$ cat config.mk
export PLATFORM = ihp-sg13g2
export DESIGN_NAME = weight_fetch_sequencer
export DESIGN_NICKNAME = d
export VERILOG_FILES = /design/src/rtl/weight_fetch_sequencer.sv
export SDC_FILE = /design/constraint.sdc
export NUM_CORES = 2
export LEC_CHECK = 0
export BUFFER_PORTS_ARGS = -buffer_cell sg13g2_buf_1
export CORE_MARGIN = 22
export CORE_UTILIZATION = 50
export CTS_CLUSTER_DIAMETER = 30
export DETAILED_ROUTE_END_ITERATION = 8
export GPL_TIMING_DRIVEN = 0
export PLACE_DENSITY = 0.88
export SYNTH_ARGS = -nofsm -noshare
export SYNTH_HDL_FRONTEND = slang
export SYNTH_SLANG_ARGS = --single-unit
$ cat constraint.sdc
create_clock -name clk -period 3.8 [get_ports clk]
set_input_delay 0.38 -clock clk [delete_from_list [all_inputs] [get_ports clk]]
set_output_delay 0.38 -clock clk [all_outputs]
set_load 0.01 [all_outputs]
$ cat src/rtl/weight_fetch_sequencer.sv
// Weight-tile fetch sequencer: issues 18 lane addresses, collects matching returns, streams tile to PEs.
// Optional WAIT watchdog enabled by defining WEIGHT_TMO_EN.
module weight_fetch_sequencer #(
    parameter int LANES   = 18,
    parameter int KSIZE   = 9,
    parameter int ADDR_W  = 16,
    parameter int DATA_W  = 16,
    parameter int TMO_CYC = 64
) (
    input  logic                      clk,
    input  logic                      reset,
    input  logic                      cfg_wen_i,
    input  logic [7:0]                cfg_total_id_i,
    input  logic [7:0]                cfg_total_od_i,
    input  logic                      cfg_size_type_i,
    input  logic [7:0]                cfg_reuse_i,
    input  logic                      weight_prepare_i,
    input  logic [7:0]                weight_od1_i,
    input  logic [7:0]                weight_od2_i,
    input  logic [7:0]                weight_id_i,
    input  logic                      weight_start_i,
    output logic                      weight_ready_o,
    output logic                      busy_o,
    output logic                      err_range_o,
    output logic                      err_tmo_o,
    output logic                      mem_req_o,
    output logic [LANES*ADDR_W-1:0]   mem_addr_o,
    input  logic [LANES-1:0]          mem_valid_i,
    input  logic [LANES*ADDR_W-1:0]   mem_addr_i,
    input  logic [LANES*DATA_W-1:0]   mem_data_i,
    output logic                      pe_valid_o,
    input  logic                      pe_ready_i,
    output logic [LANES*DATA_W-1:0]   pe_weight_o
);

    // state    | meaning
    // IDLE     | waiting for prepare
    // ISSUE    | mem_req_o pulse, pending mask loaded
    // WAIT     | collecting lane returns
    // READY    | tile buffered, waiting for start
    // STREAM   | presenting tile to PE array for reuse beats
    typedef enum logic [2:0] {
        ST_IDLE,
        ST_ISSUE,
        ST_WAIT,
        ST_READY,
        ST_STREAM
    } state_t;

    state_t                    state_q;
    logic [7:0]                total_id_q;
    logic [7:0]                total_od_q;
    logic                      size_type_q;
    logic [7:0]                reuse_q;
    logic [7:0]                f_reuse_q;
    logic [LANES*ADDR_W-1:0]   addr_q;
    logic [LANES-1:0]          en_q;
    logic [LANES-1:0]          pend_q;
    logic [LANES*DATA_W-1:0]   buf_q;
    logic [7:0]                beat_q;
    logic                      mem_req_q;
    logic                      ready_q;
    logic                      pe_valid_q;
    logic                      err_range_q;

    logic                      in_range_w;
    logic [23:0]               base1_w;
    logic [23:0]               base2_w;
    logic [LANES*ADDR_W-1:0]   addr_d;
    logic [LANES-1:0]          en_d;
    logic [LANES-1:0]          hit_w;
    logic [LANES-1:0]          pend_d;
    logic [7:0]                reuse_eff_w;
    logic                      last_beat_w;

    assign in_range_w = (weight_od1_i < total_od_q) && (weight_od2_i < total_od_q)
                        && (weight_id_i < total_id_q);

    // Addresses use the cfg already latched; a same-cycle cfg write applies to the next fetch.
    always_comb begin
        logic [23:0] lane_base;
        logic [23:0] lane_addr;
        base1_w = 24'(weight_od1_i) * 24'(total_id_q) + 24'(weight_id_i);
        base2_w = 24'(weight_od2_i) * 24'(total_id_q) + 24'(weight_id_i);
        addr_d  = '0;
        en_d    = '0;
        for (int k = 0; k < LANES; k++) begin
            lane_base = (k < KSIZE) ? base1_w : base2_w;
            if (size_type_q) begin
                lane_addr = lane_base;
                en_d[k]   = (k == 0) || (k == KSIZE);
            end else begin
                lane_addr = lane_base * 24'(KSIZE) + 24'(k % KSIZE);
                en_d[k]   = 1'b1;
            end
            addr_d[k*ADDR_W +: ADDR_W] = en_d[k] ? ADDR_W'(lane_addr) : '0;
        end
    end

    always_comb begin
        hit_w = '0;
        for (int k = 0; k < LANES; k++) begin
            hit_w[k] = mem_valid_i[k] && pend_q[k]
                       && (mem_addr_i[k*ADDR_W +: ADDR_W] == addr_q[k*ADDR_W +: ADDR_W]);
        end
        pend_d = pend_q & ~hit_w;
    end

    assign reuse_eff_w = (f_reuse_q == 8'd0) ? 8'd1 : f_reuse_q;
    assign last_beat_w = (beat_q == reuse_eff_w - 8'd1);

`ifdef WEIGHT_TMO_EN
    localparam int TW = $clog2(TMO_CYC) + 1;
    logic [TW-1:0] wcnt_q;
    logic          err_tmo_q;
    assign err_tmo_o = err_tmo_q;
`else
    logic unused_tmo_w;
    assign unused_tmo_w = |TMO_CYC;
    assign err_tmo_o    = 1'b0;
`endif

    always_ff @(posedge clk) begin
        if (reset) begin
            state_q     <= ST_IDLE;
            total_id_q  <= '0;
            total_od_q  <= '0;
            size_type_q <= 1'b0;
            reuse_q     <= '0;
            f_reuse_q   <= '0;
            addr_q      <= '0;
            en_q        <= '0;
            pend_q      <= '0;
            buf_q       <= '0;
            beat_q      <= '0;
            mem_req_q   <= 1'b0;
            ready_q     <= 1'b0;
            pe_valid_q  <= 1'b0;
            err_range_q <= 1'b0;
`ifdef WEIGHT_TMO_EN
            wcnt_q      <= '0;
            err_tmo_q   <= 1'b0;
`endif
        end else begin
            mem_req_q <= 1'b0;
            if (cfg_wen_i) begin
                total_id_q  <= cfg_total_id_i;
                total_od_q  <= cfg_total_od_i;
                size_type_q <= cfg_size_type_i;
                reuse_q     <= cfg_reuse_i;
            end
            case (state_q)
                ST_IDLE: begin
                    if (weight_prepare_i) begin
                        if (in_range_w) begin
                            state_q   <= ST_ISSUE;
                            mem_req_q <= 1'b1;
                            addr_q    <= addr_d;
                            en_q      <= en_d;
                            f_reuse_q <= reuse_q;
                        end else begin
                            err_range_q <= 1'b1;
                        end
                    end
                end
                ST_ISSUE: begin
                    pend_q  <= en_q;
                    buf_q   <= '0;
                    state_q <= ST_WAIT;
`ifdef WEIGHT_TMO_EN
                    wcnt_q  <= '0;
`endif
                end
                ST_WAIT: begin
                    for (int k = 0; k < LANES; k++) begin
                        if (hit_w[k]) begin
                            buf_q[k*DATA_W +: DATA_W] <= mem_data_i[k*DATA_W +: DATA_W];
                        end
                    end
                    pend_q <= pend_d;
                    if (pend_d == '0) begin
                        state_q <= ST_READY;
                        ready_q <= 1'b1;
                    end
`ifdef WEIGHT_TMO_EN
                    else if (wcnt_q == TW'(TMO_CYC - 1)) begin
                        err_tmo_q <= 1'b1;
                        state_q   <= ST_IDLE;
                    end else begin
                        wcnt_q <= wcnt_q + 1'b1;
                    end
`endif
                end
                ST_READY: begin
                    if (weight_start_i) begin
                        state_q    <= ST_STREAM;
                        ready_q    <= 1'b0;
                        pe_valid_q <= 1'b1;
                        beat_q     <= '0;
                    end
                end
                ST_STREAM: begin
                    if (pe_valid_q && pe_ready_i) begin
                        if (last_beat_w) begin
                            state_q    <= ST_IDLE;
                            pe_valid_q <= 1'b0;
                        end else begin
                            beat_q <= beat_q + 8'd1;
                        end
                    end
                end
                default: state_q <= ST_IDLE;
            endcase
        end
    end

    assign weight_ready_o = ready_q;
    assign busy_o         = (state_q != ST_IDLE);
    assign err_range_o    = err_range_q;
    assign mem_req_o      = mem_req_q;
    assign mem_addr_o     = addr_q;
    assign pe_valid_o     = pe_valid_q;
    assign pe_weight_o    = pe_valid_q ? buf_q : '0;

endmodule
==> results.md <==
* Outcome: finished with violations
* Violated checks: max-fanout violations, negative setup slack
* Total grt overflow at 0
* DRC Markers at 0
* Via Count at 63.4k
* Number of fill cells at 6094
* CP Data Arrival Time at roughly 5 ns
* Worst rel slew slack at a little under three fifths
* Top FF cell, synth: dfrbpq_1
* CP bufs+invs at 13
* Final instance area at 116000 um^2
* Max-fanout violation count at 1
* Max Cap Viol at 0
* First-pass GRT wire length at ~500 mm
* Worst setup margin at -1.09 ns
* Area after DPL at between 90000 and 100000 um^2
* Leakage at 3780 nW
* Clock skew at about 0.025 ns
* Port-buffer cells at 1205
* CTS Buffer Depth at 4
* Cells after Synth at approximately 5.7k
* Net count reported at finish at approximately 9.2k
* Full die area at 197000 um^2
* Detailed-router iteration count before antenna repair at 8
* Number of DRC markers in iteration 0 at between 9k and 10k
* H-tree depth at 5
* Fin. Hold Viols at 0
* CTS sink cnt at 624
* Final period util at 129%
* Fmax at 204 MHz
* TritonCTS Buffers at around 240
* Die height at 444 um
* Worst skew pair latency at around 0.43 ns
* Max VDD drop at roughly 14000 uV
* Finished Layout Cells at 8745
* Critical path type: reg -> reg
* Setup tns final at -70.23 ns
* Placed Instances at approximately 7.9k
* Total power at about 35 mW
* Final min period at roughly 4.9 ns
* Initial core utilization at around half
* Worst hold-check path type: in -> reg
* Clock root cell: buf_16
* Synth unique cells at between 40 and 50
* Crit. End Element: flop
* Reg clk slew, reported paths at about 0.02 ns
* Leading cell types in the layout, fill and taps excluded: 2269 x buf_1, 643 x nand2_1, 624 x tiehi
* # Taps at 0
* CTS tree: built
* Row cnt at between 100 and 150
* Max-slew violations at 0
* Sequential-to-total area share from yosys stat at 38.1%
* Least-Margin Pin Slew at 1.11 ns
* Max incr delay on CP at roughly 0.29 ns
* Via density at approximately 7.3
* Detailed Route WL at between 300 and 400 mm
* Area growth, synth to finish at 45.1%
* Share of cells above drive strength 1 at 11.8%
* GPL Wtd Cong at ~0.85
* Largest net degree at the start of global routing at 17
* Io pins at 1231
* Most common cell after layout, fill and taps aside: buf_1
* Mean post-synth cell area at between 10 and 15 um^2
* Number of global-route vias before repair at approximately 55k
* DR WL/cell at approximately 45 um
* Required time worst endpoint at a little over 4 ns
* Syn. warnings at 1
* Seq cells post-synth at 624
* Cell Pwr Density at about 300 nW/um^2
* Crit-path max FO at 6
* Placement Setup Slack at -2.03 ns
* Routed Antenna Nets at 0
* Antenna violations before repair at 7
* Core ar. at roughly 160000 um^2
* Critical Path Slowest Stage Cell: a221oi_1
* Flip-flop and latch area at slightly above 30000 um^2
* RSZ-0062 raised after global routing: true
* Post-Syn Area at ~80000 um^2
* Multi-input logic area at around 45000 um^2
* Die Width at 444 um
* CP top delay family: buffers and inverters
* Setup violators final at ~130
* Gr usage total at between 20% and 30%
* Worst setup SP type: flop
* Hpwl dp at around 280 mm
-- tightest hold or removal path, cell delays in order --
cell and delay, ns:
buf_1 0.05, nand2_1 0.03, a21oi_1 0.05
-- state kept, by name (all words and copies together), names as in the netlist, 3 cells and up --
signal	count
total_id_q	8
buf_q	288
total_od_q	8
beat_q	8
state_q	3
f_reuse_q	8
mem_addr_o	268
pend_q	18
reuse_q	8
-- synth_stat cells, types with 6 or more instances --
cell type | n | area (um^2)
nand2_1 | 703 | 5100
dfrbpq_1 | 624 | 30600
a21oi_1 | 623 | 5650
xnor2_1 | 538 | 7810
nor2_1 | 510 | 3700
buf_1 | 495 | 3590
nand3_1 | 359 | 3260
and2_1 | 348 | 3160
o21ai_1 | 228 | 2070
xor2_1 | 224 | 3250
nand4_1 | 132 | 1440
a22oi_1 | 130 | 1410
nor3_1 | 125 | 1130
nand2b_1 | 96 | 871
buf_2 | 82 | 744
nor4_1 | 67 | 729
inv_1 | 63 | 343
nor2b_1 | 46 | 417
or2_1 | 46 | 417
a21o_1 | 43 | 546
buf_4 | 42 | 610
a221oi_1 | 40 | 581
buf_8 | 26 | 613
and3_1 | 25 | 318
mux2_1 | 25 | 454
and4_1 | 11 | 160
nor3_2 | 11 | 180
nand3b_1 | 9 | 114
or3_1 | 9 | 114
buf_16 | 7 | 318
nand2_2 | 7 | 76.2
a21oi_2 | 6 | 87.1
or4_1 | 6 | 87.1
-- report_power, final --
part           internal (mW)  total, mW  switching (mW)
Combinational           5.58       12.1            6.53
Sequential              8.95       8.98          0.0294
Clock                   10.1       13.9            3.80
-- metrics by stage --
stage	hold slack [ns]	utilization [%]
final	0.142	73.3
after CTS	0.0226	71.2
after floorplan	0.270	-
after detailed placement	0.284	60.6
after global routing	0.0503	73.3
after global placement	0.275	59.0
-- cell type report --
| class | count | share of cell area (%) |
|---|---|---|
| diodes | 7 | 0.0328 |
| flip-flops and latches | 624 | 26.3 |
| inverters | 65 | 0.320 |
| multi-input cells | 4380 | 38.3 |
| repair buffers | 2041 | 15.0 |
| tie cells | 625 | 3.90 |
| clock inverters | 97 | 0.591 |
| plain buffers | 625 | 5.33 |
| clock buffers | 281 | 10.2 |
-- timing repair --
item,4_1_cts,5_1_grt
resized for setup,406,297
hold endpoints to repair,0,0
hold buffers,0,0
setup buffers,258,247
setup endpoints to repair,278,238
pin swaps,233,238
-- final timing paths --
check / end / depth (start not counted) / startpoint / slack, ns
setup / recovery: mem_addr_o[175]$_SDFFE_PP0P_ / 35 / total_id_q[4]$_SDFFE_PP0P_ / -1.09
setup reg to reg: mem_addr_o[175]$_SDFFE_PP0P_ / 35 / total_id_q[4]$_SDFFE_PP0P_ / -1.09
hold / removal: reuse_q[4]$_SDFFE_PP0P_ / 3 / cfg_reuse_i[4] / 0.14
hold reg to reg: weight_ready_o$_SDFFE_PP0P_ / 2 / weight_ready_o$_SDFFE_PP0P_ / 0.30
-- cell families (layout without fill, tap and decap cells) --
logic type | Yosys count | after routing | share of synthesized area (%)
mux | 25 | 25 | 0.566
other cells | 2 | 632 | 0.0181
buf+inv | 717 | 3109 | 7.78
simple gates | 2523 | 2523 | 26.8
flops | 624 | 624 | 38.1
compound gates | 1070 | 1070 | 12.9
xor+xnor | 762 | 762 | 13.8
-- per-layer routing --
metal / up-vias / global-route usage, % / wire [um]
Metal5: - / 0.856 / 10700
Metal4: 1194 / 11.7 / 88900
Metal3: 8512 / 33.6 / 151000
Metal2: 28800 / 51.7 / 147000
Metal1: 24900 / - / -
Power figures use the tool's default switching activity.
